[config.mk]
export PLATFORM = ihp-sg13g2
export DESIGN_NAME = gray_converter_arbiter_flat
export DESIGN_NICKNAME = d
export VERILOG_FILES = /design/src/rtl/gray_converter_arbiter_if.sv /design/src/rtl/gray_converter_arbiter.sv /design/src/flat_wrapper.sv
export SDC_FILE = /design/constraint.sdc
export NUM_CORES = 1
export LEC_CHECK = 0
export ABC_AREA = 0
export BUFFER_PORTS_ARGS = -buffer_cell sg13g2_buf_2
export CAP_MARGIN = 20
export CORE_MARGIN = 22
export CORE_UTILIZATION = 40
export CTS_CLUSTER_DIAMETER = 50
export DETAILED_ROUTE_END_ITERATION = 12
export GPL_TIMING_DRIVEN = 0
export PLACE_DENSITY = 0.72
export SLEW_MARGIN = 5
export SYNTH_ARGS = -nofsm -noshare
export SYNTH_HDL_FRONTEND = slang
export SYNTH_SLANG_ARGS = --single-unit
[constraint.sdc]
create_clock -name clk -period 1.13 [get_ports clk]
set_input_delay 0.1695 -clock clk [delete_from_list [all_inputs] [get_ports clk]]
set_output_delay 0.1695 -clock clk [all_outputs]
set_load 0.01 [all_outputs]
[src/rtl/gray_converter_arbiter_if.sv]
// Request/converter/response bundle for gray_converter_arbiter.
// slave = arbiter side, master = requesters, shared converter and response consumer.
interface gray_converter_arbiter_if #(
  parameter int DATA_WIDTH = 8,
  parameter int NUM_REQ    = 4
);
  logic [NUM_REQ-1:0]            req_vld;
  logic [NUM_REQ-1:0]            req_rdy;
  logic [NUM_REQ*DATA_WIDTH-1:0] req_dat;
  logic                          conv_en;
  logic [DATA_WIDTH-1:0]         conv_gray_dat;
  logic [DATA_WIDTH-1:0]         conv_bin_dat;
  logic                          resp_vld;
  logic                          resp_rdy;
  logic [DATA_WIDTH-1:0]         resp_dat;
  logic [2:0]                    resp_id;
  logic                          busy;

  modport slave (
    input  req_vld, req_dat, conv_bin_dat, resp_rdy,
    output req_rdy, conv_en, conv_gray_dat, resp_vld, resp_dat, resp_id, busy
  );

  modport master (
    output req_vld, req_dat, conv_bin_dat, resp_rdy,
    input  req_rdy, conv_en, conv_gray_dat, resp_vld, resp_dat, resp_id, busy
  );
endinterface

[src/rtl/gray_converter_arbiter.sv]
// Arbitrates NUM_REQ Gray-word requesters onto one shared Gray-to-binary converter (GRAY_ARB_FIXED_PRIORITY_EN: lowest index wins, else round-robin).
// Latency: accept edge -> resp_vld two cycles later; at most one conversion per 3 cycles.
// Backpressure: response held stable in RESPOND until resp_rdy; no request is granted meanwhile.
module gray_converter_arbiter #(
  parameter int DATA_WIDTH = 8,
  parameter int NUM_REQ    = 4
) (
  input  logic                    clk,
  input  logic                    rst_n,
  gray_converter_arbiter_if.slave bus
);
  localparam logic [1:0] IDLE    = 2'd0;
  localparam logic [1:0] CONVERT = 2'd1;
  localparam logic [1:0] RESPOND = 2'd2;
  localparam logic [NUM_REQ-1:0] ONE_HOT_LSB = NUM_REQ'(1);

  logic [1:0]            state;
  logic [DATA_WIDTH-1:0] gray_q;
  logic [DATA_WIDTH-1:0] bin_q;
  logic [2:0]            id_q;
  logic [2:0]            grant_idx;
  logic                  found;
  logic [DATA_WIDTH-1:0] grant_dat;
`ifndef GRAY_ARB_FIXED_PRIORITY_EN
  logic [2:0]            ptr;
`endif

  always_comb begin
    found     = 1'b0;
    grant_idx = '0;
`ifdef GRAY_ARB_FIXED_PRIORITY_EN
    for (int i = NUM_REQ - 1; i >= 0; i--) begin
      if (bus.req_vld[i]) begin
        found     = 1'b1;
        grant_idx = 3'(i);
      end
    end
`else
    // Walk k steps from ptr (wrapping); constant bit indices keep the select static.
    for (int k = 0; k < NUM_REQ; k++) begin
      for (int i = 0; i < NUM_REQ; i++) begin
        if (!found && bus.req_vld[i] && (i == (int'(ptr) + k) % NUM_REQ)) begin
          found     = 1'b1;
          grant_idx = 3'(i);
        end
      end
    end
`endif
  end

  always_comb begin
    grant_dat = '0;
    for (int i = 0; i < NUM_REQ; i++) begin
      if (grant_idx == 3'(i)) grant_dat = bus.req_dat[i*DATA_WIDTH +: DATA_WIDTH];
    end
  end

  // Reset gates the grant so req_rdy is low while rst_n is held, not only after an edge.
  assign bus.req_rdy       = (rst_n && state == IDLE && found) ? (ONE_HOT_LSB << grant_idx) : '0;
  assign bus.conv_en       = (state == CONVERT);
  assign bus.conv_gray_dat = (state == CONVERT) ? gray_q : '0;
  assign bus.resp_vld      = (state == RESPOND);
  assign bus.resp_dat      = bin_q;
  assign bus.resp_id       = id_q;
  assign bus.busy          = (state != IDLE);

  always_ff @(posedge clk or negedge rst_n) begin
    if (!rst_n) begin
      state  <= IDLE;
      gray_q <= '0;
      bin_q  <= '0;
      id_q   <= '0;
`ifndef GRAY_ARB_FIXED_PRIORITY_EN
      ptr    <= '0;
`endif
    end else begin
      case (state)
        IDLE: begin
          if (found) begin
            gray_q <= grant_dat;
            id_q   <= grant_idx;
`ifndef GRAY_ARB_FIXED_PRIORITY_EN
            ptr    <= 3'((int'(grant_idx) + 1) % NUM_REQ);
`endif
            state  <= CONVERT;
          end
        end
        CONVERT: begin
          bin_q <= bus.conv_bin_dat;
          state <= RESPOND;
        end
        RESPOND: begin
          if (bus.resp_rdy) state <= IDLE;
        end
        default: state <= IDLE;
      endcase
    end
  end
endmodule

[src/flat_wrapper.sv]
// flat-port wrapper written by rule: the top's interface ports become plain ports
module gray_converter_arbiter_flat 
#(
  parameter int DATA_WIDTH = 8,
  parameter int NUM_REQ    = 4
)
  (clk, rst_n, bus_req_vld, bus_req_dat, bus_conv_bin_dat, bus_resp_rdy, bus_req_rdy, bus_conv_en, bus_conv_gray_dat, bus_resp_vld, bus_resp_dat, bus_resp_id, bus_busy);
  gray_converter_arbiter_if #(.DATA_WIDTH(DATA_WIDTH), .NUM_REQ(NUM_REQ)) bus_i ();
  input  logic clk;
  input  logic rst_n;
  input wire logic [$bits(bus_i.req_vld)-1:0] bus_req_vld;
  input wire logic [$bits(bus_i.req_dat)-1:0] bus_req_dat;
  input wire logic [$bits(bus_i.conv_bin_dat)-1:0] bus_conv_bin_dat;
  input wire logic [$bits(bus_i.resp_rdy)-1:0] bus_resp_rdy;
  output wire logic [$bits(bus_i.req_rdy)-1:0] bus_req_rdy;
  output wire logic [$bits(bus_i.conv_en)-1:0] bus_conv_en;
  output wire logic [$bits(bus_i.conv_gray_dat)-1:0] bus_conv_gray_dat;
  output wire logic [$bits(bus_i.resp_vld)-1:0] bus_resp_vld;
  output wire logic [$bits(bus_i.resp_dat)-1:0] bus_resp_dat;
  output wire logic [$bits(bus_i.resp_id)-1:0] bus_resp_id;
  output wire logic [$bits(bus_i.busy)-1:0] bus_busy;
  assign bus_i.req_vld = bus_req_vld;
  assign bus_i.req_dat = bus_req_dat;
  assign bus_i.conv_bin_dat = bus_conv_bin_dat;
  assign bus_i.resp_rdy = bus_resp_rdy;
  assign bus_req_rdy = bus_i.req_rdy;
  assign bus_conv_en = bus_i.conv_en;
  assign bus_conv_gray_dat = bus_i.conv_gray_dat;
  assign bus_resp_vld = bus_i.resp_vld;
  assign bus_resp_dat = bus_i.resp_dat;
  assign bus_resp_id = bus_i.resp_id;
  assign bus_busy = bus_i.busy;
  gray_converter_arbiter #(.DATA_WIDTH(DATA_WIDTH), .NUM_REQ(NUM_REQ)) u_core (.clk(clk), .rst_n(rst_n), .bus(bus_i));
endmodule
Word-level counts from Yosys, hierarchy flattened

Index checks and enable logic that the tools add are counted.

Mux-type cells: 40
Shift-type cells: 1
Divide/modulo/power cells: 0
Equality and inequality tests: 19
Add/sub/neg operators: 4
Multipliers: 0
Bitwise gates (word level): 3
Reduce and logical (&&, ||, !) cells: 60
Order comparisons: 0

Operator list:

| operator              | count |
|---|---|
| $logic_not A32 Y1     | 4 |
| $mux W3               | 14 |
| $mux W8               | 5 |
| $logic_and A1 B1 Y1   | 33 |
| $eq A3 B3 Y1 const A  | 6 |
| $mux W1               | 17 |
| $logic_not A1 Y1      | 15 |
| $eq A2 B3 Y1 const A  | 3 |
| $eq A3 B2 Y1 const B  | 2 |
| $pmux W2 S3           | 1 |
| $reduce_or A2 Y1      | 3 |
| $add A2 B1 Y2 const B | 2 |
| $add A2 B2 Y2 const B | 2 |
| $eq A2 B2 Y1 const A  | 2 |
| $mux W2               | 2 |
| $mux W4               | 1 |
| $reduce_and A2 Y1     | 2 |
| $shl A1 B3 Y4 const A | 1 |
| $and A1 B1 Y1 const A | 3 |
| $eq A3 B1 Y1 const B  | 1 |
| $logic_not A3 Y1      | 1 |
| $eq A1 B2 Y1 const A  | 1 |
| $eq A2 B1 Y1 const B  | 1 |
| $eq A2 B2 Y1 const B  | 1 |
| 4 further kinds       | 4 |

Memories kept: 0
Register bits after elaboration: 23
Bits in latches: 0
Bits in writable memories: 0
Word-level logic and storage cells: 132
Bits of input ports: 47
Output and inout bits: 26
Memory bits (read-only): 0

Logic depth before layout (Yosys ltp)

Gate-level depths: netlist of run 1.

Depth after elaboration: 68
Depth in mapped cells: 7
Mapped depth without buffers: 5

Worst setup path after synthesis of run 1

OpenSTA, ideal clock, no wires.

Kind: register to output
Start: reg u_core.ptr[1]
End: out bus_req_rdy[2]
Path buffers: 1
Slack: 156 ps
Required time: 961 ps
Data arrival time: 804 ps
Cell stages (with the launch flop): 6
Cell sequence: dfrbpq_1 > buf_16 > nand2b_1 > a21o_1 > a21oi_2 > nor2b_1

Longest elaborated chain between the ends: 65
Elaborated cells on any way between the ends: 105
Classes of those cells: add/sub (3); eq/ne (12); shift (1); mux (32); bitwise (3); reduce/logical (54)

Ends and longest elaborated chain:

| element                                              | RTL line                     | text |
|---|---|---|
| start: declaration                                   | gray_converter_arbiter.sv:25 | `logic [2:0] ptr;` |
| start signal: assignment                             | gray_converter_arbiter.sv:83 | `ptr <= 3'((int'(grant_idx) + 1) % NUM_REQ);` |
| $logic_not A32 Y1                                    | gray_converter_arbiter.sv:42 | `if (!found && bus.req_vld[i] && (i == (int'(ptr) + k) % NUM_REQ)) begin` |
| $logic_and A1 B1 Y1                                  | gray_converter_arbiter.sv:42 |  |
| $mux W1                                              | gray_converter_arbiter.sv:42 |  |
| $logic_not A1 Y1                                     | gray_converter_arbiter.sv:42 |  |
| $logic_and A1 B1 Y1 (2 in a row)                     | gray_converter_arbiter.sv:42 |  |
| $mux W1                                              | gray_converter_arbiter.sv:42 |  |
| $logic_not A1 Y1                                     | gray_converter_arbiter.sv:42 |  |
| $logic_and A1 B1 Y1 (2 in a row)                     | gray_converter_arbiter.sv:42 |  |
| (+45 left out)                                       | -                            |  |
| $logic_not A1 Y1                                     | gray_converter_arbiter.sv:42 |  |
| $logic_and A1 B1 Y1 (2 in a row)                     | gray_converter_arbiter.sv:42 |  |
| $mux W1                                              | gray_converter_arbiter.sv:42 |  |
| $logic_not A1 Y1                                     | gray_converter_arbiter.sv:42 |  |
| $logic_and A1 B1 Y1 (2 in a row)                     | gray_converter_arbiter.sv:42 |  |
| $mux W3 or $mux W1 (tied branches)                   | gray_converter_arbiter.sv:42 |  |
| $shl A1 B3 Y4 or $logic_and A1 B1 Y1 (tied branches) | gray_converter_arbiter.sv:59 | `assign bus.req_rdy = (rst_n && state == IDLE && found) ? (ONE_HOT_LSB << grant_idx) : '0;` |
| $mux W4 *                                            | gray_converter_arbiter.sv:59 |  |
| end: declaration                                     | flat_wrapper.sv:15           | `output wire logic [$bits(bus_i.req_rdy)-1:0] bus_req_rdy;` |

Mark *: on every way between the ends. The rest lies on a longest branch, timed or not.

Worst setup path after layout of run 1

Start: reg u_core.ptr[1]
End: out bus_req_rdy[1]

The elaborated chain is that of the path after synthesis.

==> results.ini, run 1 <==
[run_status]
status=finished with violations
violations=setup timing

[timing]
max-slew-margin-rel_pct=90.6
final-hold-violation-count=0
finalSetupViolCount=11
drv_fanout=0
period_needed_ps=1320
setup_tns_ps=-1190
slew_viol_final=0
fin_crit_sh_pct=117
fmax_mhz=756
timing.final.ws_setup_ps=-192
tightest_slew_ps=236
holdWs_ps=166
rsz0062_at_grt=yes
skew_ps=3.42

[critical_path]
startpoint_type=flip-flop
worstPathRequired_ps=960
crit_arrival_ps=1150
cp_max_fo=8
setup.worst_path.class=reg -> out
end_kind=output port

[cts]
clock_sinks=22
clk_pin_slew_ps=50
clock_latency_ps=190
cts_tree=built
cts-root-buf=buf_4
cts_max_level=2
cts_inserted_buffers=5
ctsHoldBuffers=0
cts_buffer_depth=2

[job]
cap_violations=0

[pwr]
pwr-share-clk_pct=8.8
leakagePower_nw=152
combPwrFrac_pct=46.7
ir_drop_v=0.00830
swShare_pct=29.1
p_int_mw=2.76
p_switching_mw=1.13
p_seq_share_pct=44.5
finalPower_mw=3.89
power_density_nw_per_um2=1180

[route]
ant_nets=0
wire_per_inst_um=28.4
metal4_length_um=464
drt_iter0_markers=98
metal2_length_um=3630
routed_wirelength_um=6780
firstDrtPassIters=4
post_drt_via_cell_ratio=5.93
dr_wl_metal3_um=2690
drc=0
vias=1418

[finish]
nNetsFinal=286
fin_area_um2=3300
drive_gt1_share_pct=41.8
fin_cells=239
diodes=0
area_growth_pct=48.8

[synth]
syn_avg_cell_area_um2=17.1
ys_ff_latch=22
ys_top_cells_by_count=dfrbpq_1, a22oi_1, inv_1, a221oi_1, and2_1
synth.distinct_cells=23
yosys.area.top_type_share_pct=48.5
synth-seq-area-share_pct=48.5
syn_area_um2=2220
syn_inst=130
yosys_warnings=1
synth_area_leaders=dfrbpq_1, a22oi_1, mux2_1
synth_area_leader_cell=dfrbpq_1
synthFlopType=dfrbpq_1
yosysMostFrequentCell=dfrbpq_1
syn_nets=177

[floorplanning]
placementRows=19
taps=0
die_y_um=119
core_region_area_um2=5340
ios=73
die-area_um2=14000
die_w_um=119
initial_utilization_pct=41.6

[grt]
globalRouteTotalUtil_pct=6.75
grt_overflow=0
grt_max_degree=9
first_global_vias=1433
antenna_found_initial=0
grt_pass1_wl_um=10100

[placement]
post-place-cells=213
gp_congestion=0.531
dpl-instance-area_um2=2950
portBuffers=71
place.detailed.hpwl_um=5310

[worst_hold_path]
min_path_type=in -> reg

-- metrics by stage --
step                      setup WS (ps)  util [%]
final                              -192      61.8
after global routing               -247      61.8
after floorplan                     156         -
after global placement             12.2      53.6
after detailed placement           -320      55.2
after CTS                          -196      60.9
-- metal layers --
metal	vias up	track usage (%)	part of all wire (%)
Metal1	701	-	-
Metal2	636	18.8	53
Metal3	81	9.13	40
Metal4	0	0.443	6.8
Metal5	-	0	0
-- cell families (layout without fill, tap and decap cells) --
| group | after synthesis | count (layout) | synth area share (%) |
|---|---|---|---|
| flip-flops | 22 | 22 | 48.5 |
| AND/OR/NAND/NOR | 32 | 32 | 12.7 |
| other | 1 | 1 | 0.327 |
| multiplexers | 8 | 8 | 6.54 |
| buffers and inverters | 23 | 132 | 8.74 |
| AO/OA/AOI/OAI | 44 | 44 | 23.2 |
-- sequential cells by signal, indices dropped and copies added (netlist names) --
name	count
u_core.bus.resp_dat	8
u_core.state	2
u_core.ptr	2
u_core.bus.resp_id	2
u_core.gray_q	8
-- worst max-delay path, cell delays in order, from the launching register on --
cell and delay [ps]:
dfrbpq_2 200, buf_8 80, nand2b_1 100, a221oi_1 180, buf_4 150, buf_8 70
nor2b_2 90, buf_2 90
-- final timing paths --
path	slack, ps	endpoint	depth (start not counted)	startpoint
max in group asynchronous	440	u_core.bus.resp_dat[6]$_DFFE_PN0P_	3	rst_n
hold / removal	170	u_core.bus.resp_dat[2]$_DFFE_PN0P_	2	bus_conv_bin_dat[2]
setup / recovery	-190	bus_req_rdy[1]	7	u_core.ptr[1]$_DFFE_PN0P_
setup reg to reg	-110	u_core.gray_q[4]$_DFFE_PN0P_	9	u_core.ptr[1]$_DFFE_PN0P_
min in group asynchronous	400	u_core.ptr[1]$_DFFE_PN0P_	2	rst_n
hold reg to reg	300	u_core.gray_q[2]$_DFFE_PN0P_	2	u_core.gray_q[2]$_DFFE_PN0P_
-- layout make-up --
type	count	area [um^2]
repair buffers	103	1000
flip-flops and latches	22	1080
fillers	288	2040
inverters	15	85.3
clock inverters	2	10.9
multi-input cells	84	963
tie cells	1	7.26
clock buffers	5	72.6
plain buffers	7	83.5
-- cells in the final DEF, fill, tap and decap left out, types with 5 or more instances in the layout --
cell and count:
buf_1 27, buf_8 6, inv_1 15, mux2_1 8, a221oi_1 9, a21oi_1 5, a22oi_1 17, dfrbpq_1 20
buf_4 7, buf_2 74, a21o_1 7, and2_1 9
-- repair_timing --
action                                 in CTS  in global routing
gates resized for setup                    32                  7
setup buffers                              15                  7
endpoints found under the hold margin       0                  0
gates cloned                                0                  0
setup endpoints to repair                  22                 20
pin swaps                                   7                 11
-- power by group through the flow --
| stage | sequential (mW) | combinational [mW] | clock, mW |
|---|---|---|---|
| after floorplan | 1.75 | 0.884 | 0 |
| after global placement | 1.73 | 1.43 | 0 |
| after detailed placement | 1.74 | 1.53 | 0 |
| after CTS | 1.74 | 1.76 | 0.353 |
| after global routing | 1.76 | 1.98 | 0.375 |
| final | 1.73 | 1.82 | 0.341 |
Note: power is estimated with default switching activity, not from simulation.
==> run 2: changes to the inputs <==
--- a/config.mk
+++ b/config.mk
@@ -14,6 +14,7 @@
 export DETAILED_ROUTE_END_ITERATION = 12
 export GPL_TIMING_DRIVEN = 0
 export PLACE_DENSITY = 0.72
+export SETUP_SLACK_MARGIN = 0.02
 export SLEW_MARGIN = 5
 export SYNTH_ARGS = -nofsm -noshare
 export SYNTH_HDL_FRONTEND = slang
==> run 2 against run 1 <==
The flow still finishes with violations (setup timing). Cell count is 0.84% lower. Global-route usage hardly changed. Clock power hardly changed. Largest cell class is now sequential cells. Combinational power hardly changed. Final area is 0.49% lower. Die area stayed put. Maximum frequency hardly changed. Worst setup slack worse by 0.50 ps. Sequential power hardly changed. Total power is 0.46% lower. Routed wire length is 0.24% lower. Highest routed layer unchanged.
==> results.ini, run 2 (synthesis results as in run 1) <==
[finish]
drive_gt1_share_pct=41.8  ; -0.069 points
nNetsFinal=284  ; -0.70%
final_cell_mix=buf_2, buf_1, dfrbpq_1
final_common_cell=buf_2
diodes=0  ; unchanged
fillers=288  ; unchanged
area_growth_pct=48.0

[timing]
final-hold-violation-count=0  ; unchanged
max-slew-margin-rel_pct=90.3  ; -0.29 points
tightest_slew_ps=243  ; +7.24 ps
finalSetupViolCount=11  ; unchanged
skew_ps=3.76  ; +0.338 ps
drv_fanout=0  ; unchanged
holdWs_ps=166  ; -0.189 ps
timing.final.ws_setup_ps=-193  ; -0.504 ps
rsz0062_at_grt=yes
period_needed_ps=1320  ; +0.504 ps
fmax_mhz=756  ; about the same
slew_viol_final=0  ; unchanged
fin_crit_sh_pct=117  ; about the same

[cts]
clk_pin_slew_ps=50  ; about the same
cts_buffer_depth=2  ; unchanged
cts_max_level=2  ; unchanged
cts_tree=built
cts-root-buf=buf_4
cts_inserted_buffers=5  ; unchanged
clock_latency_ps=190  ; about the same
clock_sinks=22  ; unchanged

[pwr]
power_density_nw_per_um2=1180  ; about the same
p_int_mw=2.74  ; -0.48%
combPwrFrac_pct=46.5  ; -0.2 points
swShare_pct=29.1  ; about the same
p_seq_share_pct=44.7  ; +0.2 points
leakagePower_nw=153  ; +0.84%
ir_drop_v=0.0149  ; +79%
pwr-share-clk_pct=8.8  ; about the same
p_switching_mw=1.13  ; -0.40%

[placement]
portBuffers=71  ; unchanged
gp_congestion=0.531  ; unchanged
place_ws_ps=-320  ; unchanged
place.detailed.hpwl_um=5310  ; unchanged

[floorplanning]
core_region_area_um2=5340  ; unchanged
die_y_um=119  ; unchanged
ios=73  ; unchanged
initial_utilization_pct=41.6  ; unchanged
die_w_um=119  ; unchanged
taps=0  ; unchanged
placementRows=19  ; unchanged
die-area_um2=14000  ; unchanged

[route]
vias=1411  ; -0.49%
drt_iter0_markers=82  ; -16%
drc=0  ; unchanged
ant_nets=0  ; unchanged
firstDrtPassIters=4  ; unchanged
post_drt_via_cell_ratio=5.95  ; +0.35%
routed_wirelength_um=6760  ; -0.24%
wire_per_inst_um=28.5  ; +0.61%

[grt]
grt_pass1_wl_um=10100  ; -0.29%
use_metal4_pct=0.443  ; unchanged
antenna_found_initial=0  ; unchanged
use_metal2_pct=18.7  ; -0.068 points
first_global_vias=1428  ; -0.35%
groute.layer.metal3.usage_pct=9.10  ; -0.026 points
grt_max_degree=9  ; unchanged
globalRouteTotalUtil_pct=6.73  ; -0.022 points
grt_overflow=0  ; unchanged
gr-max-usage-layer=Metal2

[worst_hold_path]
min_path_type=in -> reg

[critical_path]
cp_max_fo=8  ; unchanged
startpoint_type=flip-flop
worstPathRequired_ps=960  ; about the same
end_kind=output port
setup.worst_path.class=reg -> out
crit_arrival_ps=1150  ; about the same

[run_status]
status=finished with violations
violations=setup timing

[job]
cap_violations=0  ; unchanged

## run 2: cell type report
type	count	area, um^2	share of cell area, %
tie cells	1	7.26	0.221
flip-flops and latches	22	1080	32.9
clock buffers	5	72.6	2.21
repair buffers	103	1020	30.9
multi-input cells	84	963	29.3
inverters	15	85.3	2.59
plain buffers	5	50.8	1.55
clock inverters	2	10.9	0.331
## run 2: power groups by stage
| stage | sequential, mW | combinational (mW) | clock [mW] |
|---|---|---|---|
| after global routing | 1.76 | 1.96 | 0.375 |
| final | 1.73 | 1.80 | 0.342 |
| after floorplan | 1.75 | 0.884 | 0 |
| after detailed placement | 1.74 | 1.53 | 0 |
| after CTS | 1.74 | 1.83 | 0.353 |
| after global placement | 1.73 | 1.43 | 0 |
## run 2: critical path, cell delays in order, from the launching register on
cell      delay [ps]
dfrbpq_2         200
buf_8             80
nand2b_1         100
a221oi_1         180
buf_4            150
buf_8             70
nor2b_2           90
buf_2             90
## run 2: worst paths after layout
path                                               from                                  to  slack (ps)  depth (start not counted)
max in group asynchronous                         rst_n  u_core.bus.resp_dat[6]$_DFFE_PN0P_         430                          3
min in group asynchronous                         rst_n        u_core.gray_q[0]$_DFFE_PN0P_         410                          2
min                                 bus_conv_bin_dat[2]  u_core.bus.resp_dat[2]$_DFFE_PN0P_         170                          2
min reg2reg                u_core.gray_q[2]$_DFFE_PN0P_        u_core.gray_q[2]$_DFFE_PN0P_         300                          2
max reg2reg                   u_core.ptr[1]$_DFFE_PN0P_        u_core.gray_q[4]$_DFFE_PN0P_        -110                          9
max                           u_core.ptr[1]$_DFFE_PN0P_                      bus_req_rdy[1]        -190                          7
## run 2: what timing repair did
action,4_1_cts,5_1_grt
setup buffers,15,6
gates resized for setup,35,5
hold buffers,0,0
setup endpoints to repair,22,20
gates cloned,0,0
pin swaps,7,10
## run 2: routing by layer
layer / routed length, um / vias to the layer above
Metal5: 0 / -
Metal2: 3650 / 647
Metal4: 466 / 0
Metal3: 2640 / 66
Metal1: - / 698
## run 2: through the flow
stage / total power [mW] / utilization, % / cells / instance area (um^2) / setup TNS [ps]
finish: 3.87 / 61.5 / 237 / 3290 / -1230
global route: 4.10 / 61.5 / 237 / 3290 / -1910
CTS: 3.92 / 61.8 / 234 / 3300 / -1140
detailed placement: 3.27 / 55.2 / 213 / 2950 / -3880
global placement: 3.15 / 53.6 / 201 / 2860 / 0
floorplan: 2.63 / - / 130 / 2220 / 0
==> run 3: changes to the inputs <==
--- a/config.mk
+++ b/config.mk
@@ -5,7 +5,8 @@
 export SDC_FILE = /design/constraint.sdc
 export NUM_CORES = 1
 export LEC_CHECK = 0
-export ABC_AREA = 0
+export ABC_AREA = 1
+export ABC_CLOCK_PERIOD_IN_PS = 1130
 export BUFFER_PORTS_ARGS = -buffer_cell sg13g2_buf_2
 export CAP_MARGIN = 20
 export CORE_MARGIN = 22
@@ -13,7 +14,7 @@
 export CTS_CLUSTER_DIAMETER = 50
 export DETAILED_ROUTE_END_ITERATION = 12
 export GPL_TIMING_DRIVEN = 0
-export PLACE_DENSITY = 0.72
+export PLACE_DENSITY = 0.68
 export SETUP_SLACK_MARGIN = 0.02
 export SLEW_MARGIN = 5
 export SYNTH_ARGS = -nofsm -noshare
==> run 3 against run 2 <==
The flow still finishes with violations (setup timing). Clock power grew 3%. Worst setup slack lost 430 ps. Global-route usage increased by 0.16 points. Critical path depth up 10. Die area up 18%. Sequential power about the same. Routed wire length rose by 29%. Clock skew grew 0.76 ps. Utilization is 1.8 points higher. Clock-buffer cell count rose by 1. Critical path type is now reg -> reg.
==> results.ini, run 3 <==
[run_status]
status=finished with violations
violations=setup timing

[finish]
diodes=0  ; unchanged
finish.utilization_pct=63.4  ; +1.8 points
register_area_um2=1080  ; unchanged
multi_input_area_um2=1670  ; +73%
area_growth_pct=55.0
final_common_cell=buf_2
final_cell_mix=buf_2, nand3_1, buf_1
fin_area_um2=4430  ; +35%
nNetsFinal=403  ; +42%
fillers=396  ; +38%
drive_gt1_share_pct=43.7  ; +1.9 points

[grt]
groute.layer.metal3.usage_pct=10.2  ; +1.1 points
grt_overflow=0  ; unchanged
grt_max_degree=9  ; unchanged
grt_pass1_wl_um=12400  ; +24%
use_metal4_pct=0  ; -0.44 points
first_global_vias=1912  ; +34%
globalRouteTotalUtil_pct=6.89  ; +0.16 points
gr-max-usage-layer=Metal2
use_metal2_pct=18.5  ; -0.24 points
antenna_found_initial=0  ; unchanged

[synth]
yosys.area_share.xor_xnor_pct=0  ; unchanged
ys_top_cells_by_count=nand3_1, nor2_1, inv_1, nand2_1, nor2b_1
yosys-mux-area-fraction_pct=5.72  ; -0.82 points
synth.distinct_cells=22  ; -4.3%
synth-seq-area-share_pct=37.7  ; -11 points
syn_avg_cell_area_um2=12.6  ; -26%
yosys.area.top_type_share_pct=37.7  ; -11 points
yosys_warnings=1  ; unchanged
synth_comb_area_leader=simple AND/OR/NAND/NOR gates
syn_inst=226  ; +74%
yosysMostFrequentCell=nand3_1
syn_nets=273  ; +54%
ys_ff_latch=22  ; unchanged
synth_area_leaders=dfrbpq_1, nand3_1, nor2_1
synth-compound-area-share_pct=3.37  ; -20 points
yosys.area_share.simple_pct=43.6  ; +31 points
synth_area_leader_cell=dfrbpq_1
synthFlopType=dfrbpq_1
syn_area_um2=2860  ; +29%

[critical_path]
critical_path.top_delay_family=simple AND/OR/NAND/NOR gates
startpoint_type=flip-flop
worstPathRequired_ps=1210  ; +250 ps
cp_max_fo=8  ; unchanged
worst-path-buf-inv=6  ; +2
end_kind=flip-flop
crit_arrival_ps=1840  ; +690 ps
crit_path_top_delay_cell=dfrbpq_2
cpMostUsedCell=nand3_1
critPathMaxStageDelay_ps=200  ; about the same
setup.worst_path.class=reg -> reg
worstPathCellList=buf_8 -> buf_1 -> nand3_1 -> nand2_1 -> nor3_2 -> nand4_1 -> nor3_2 -> nand3_1 -> buf_2 -> nand3_1 -> buf_4 -> buf_2 -> buf_8 -> nor2b_2 -> nor2_1 -> nor2b_1 -> nor2b_1

[timing]
skew_ps=4.52  ; +0.764 ps
period_needed_ps=1760  ; +435 ps
tightest_slew_ps=254  ; +10.4 ps
drv_fanout=0  ; unchanged
fin_crit_sh_pct=156  ; +38 points
rsz0062_at_grt=yes
max-slew-margin-rel_pct=89.9  ; -0.41 points
final-hold-violation-count=0  ; unchanged
finalSetupViolCount=17  ; +6
timing.final.ws_setup_ps=-628  ; -435 ps
fmax_mhz=569  ; -25%
slew_viol_final=0  ; unchanged

[route]
firstDrtPassIters=4  ; unchanged
routed_wirelength_um=8710  ; +29%
drc=0  ; unchanged
ant_nets=0  ; unchanged
wire_per_inst_um=24.4  ; -14%
drt_iter0_markers=109  ; +33%
post_drt_via_cell_ratio=5.27  ; -11%
vias=1883  ; +33%

[floorplanning]
initial_utilization_pct=40.9  ; -0.68 points
die_y_um=128  ; +8.4%
placementRows=22  ; +3
taps=0  ; unchanged
core_region_area_um2=6990  ; +31%
die_w_um=128  ; +8.4%
die-area_um2=16500  ; +18%
ios=73  ; unchanged

[placement]
dpl-instance-area_um2=3640  ; +23%
place.detailed.hpwl_um=6500  ; +22%
portBuffers=71  ; unchanged
gp_congestion=0.526  ; -1.0%

[pwr]
ir_drop_v=0.0143  ; -3.7%
leakagePower_nw=190  ; +25%
power_density_nw_per_um2=1380  ; +17%

[cts]
clock_sinks=22  ; unchanged
clk_pin_slew_ps=50  ; about the same
cts-root-buf=buf_4
cts_max_level=2  ; unchanged
clock_latency_ps=190  ; about the same
cts_buffer_depth=2  ; unchanged
cts_inserted_buffers=5  ; unchanged
cts_tree=built
ctsHoldBuffers=0  ; unchanged

[worst_hold_path]
min_path_type=in -> reg

[job]
cap_violations=0  ; unchanged

-- run 3: cell types whose count changed after synthesis, moves of 14 or more --
cell	change
nand3_1	+38
nor2_1	+30
nand2_1	+23
a22oi_1	-16
nor2b_1	+16
inv_1	+14
-- run 3: final timing paths --
path                       slack [ps]                              start                                  to  cells past startpoint
max                              -630          u_core.ptr[0]$_DFFE_PN0P_        u_core.gray_q[4]$_DFFE_PN0P_                     17
min                               170                bus_conv_bin_dat[7]  u_core.bus.resp_dat[7]$_DFFE_PN0P_                      2
max reg2reg                      -630          u_core.ptr[0]$_DFFE_PN0P_        u_core.gray_q[4]$_DFFE_PN0P_                     17
min reg2reg                       300  u_core.bus.resp_id[0]$_DFFE_PN0P_   u_core.bus.resp_id[0]$_DFFE_PN0P_                      2
max in group asynchronous         500                              rst_n  u_core.bus.resp_dat[4]$_DFFE_PN0P_                      3
min in group asynchronous         300                              rst_n        u_core.gray_q[6]$_DFFE_PN0P_                      2
-- run 3: logic make-up (layout without fill, tap and decap cells) --
family | Yosys count | count (layout)
multiplexers | 9 | 9
buffers and inverters | 39 | 170
AND/OR/NAND/NOR | 145 | 145
flip-flops | 22 | 22
other | 1 | 1
AO/OA/AOI/OAI | 10 | 10
-- run 3: area by class of cell --
cell class | instances | area share [%]
multi-input combinational | 164 | 37.6
tie | 1 | 0.164
inverter | 30 | 4.02
timing repair buffer | 125 | 29.2
clock inverter | 2 | 0.246
buffer | 7 | 2.50
sequential | 22 | 24.4
clock buffer | 6 | 1.80
-- run 3: per-layer routing --
metal,routed length [um],up-vias
Metal5,0,-
Metal4,364,0
Metal3,3570,48
Metal2,4770,828
Metal1,-,1007
-- run 3: power breakdown --
part	internal [mW]	switching, mW
sequential	1.63	0.120
clock	0.178	0.173
combinational	2.11	1.89
-- run 3: stage by stage --
step	power [mW]	worst slack (ps)	std cells	hold slack, ps	TNS (ps)
2_1_floorplan	3.51	-289	226	267	-3610
3_3_place_gp	4.25	-606	297	281	-8550
3_5_place_dp	4.42	-810	310	289	-12980
4_1_cts	5.41	-650	342	169	-9260
5_1_grt	6.47	-743	357	162	-11030
6_report	6.10	-628	357	174	-8990
-- run 3: what timing repair did --
item / in CTS / in global routing
endpoints found under the setup margin: 26 / 25
gates resized for setup: 49 / 35
setup buffers: 25 / 18
pin swaps: 16 / 26
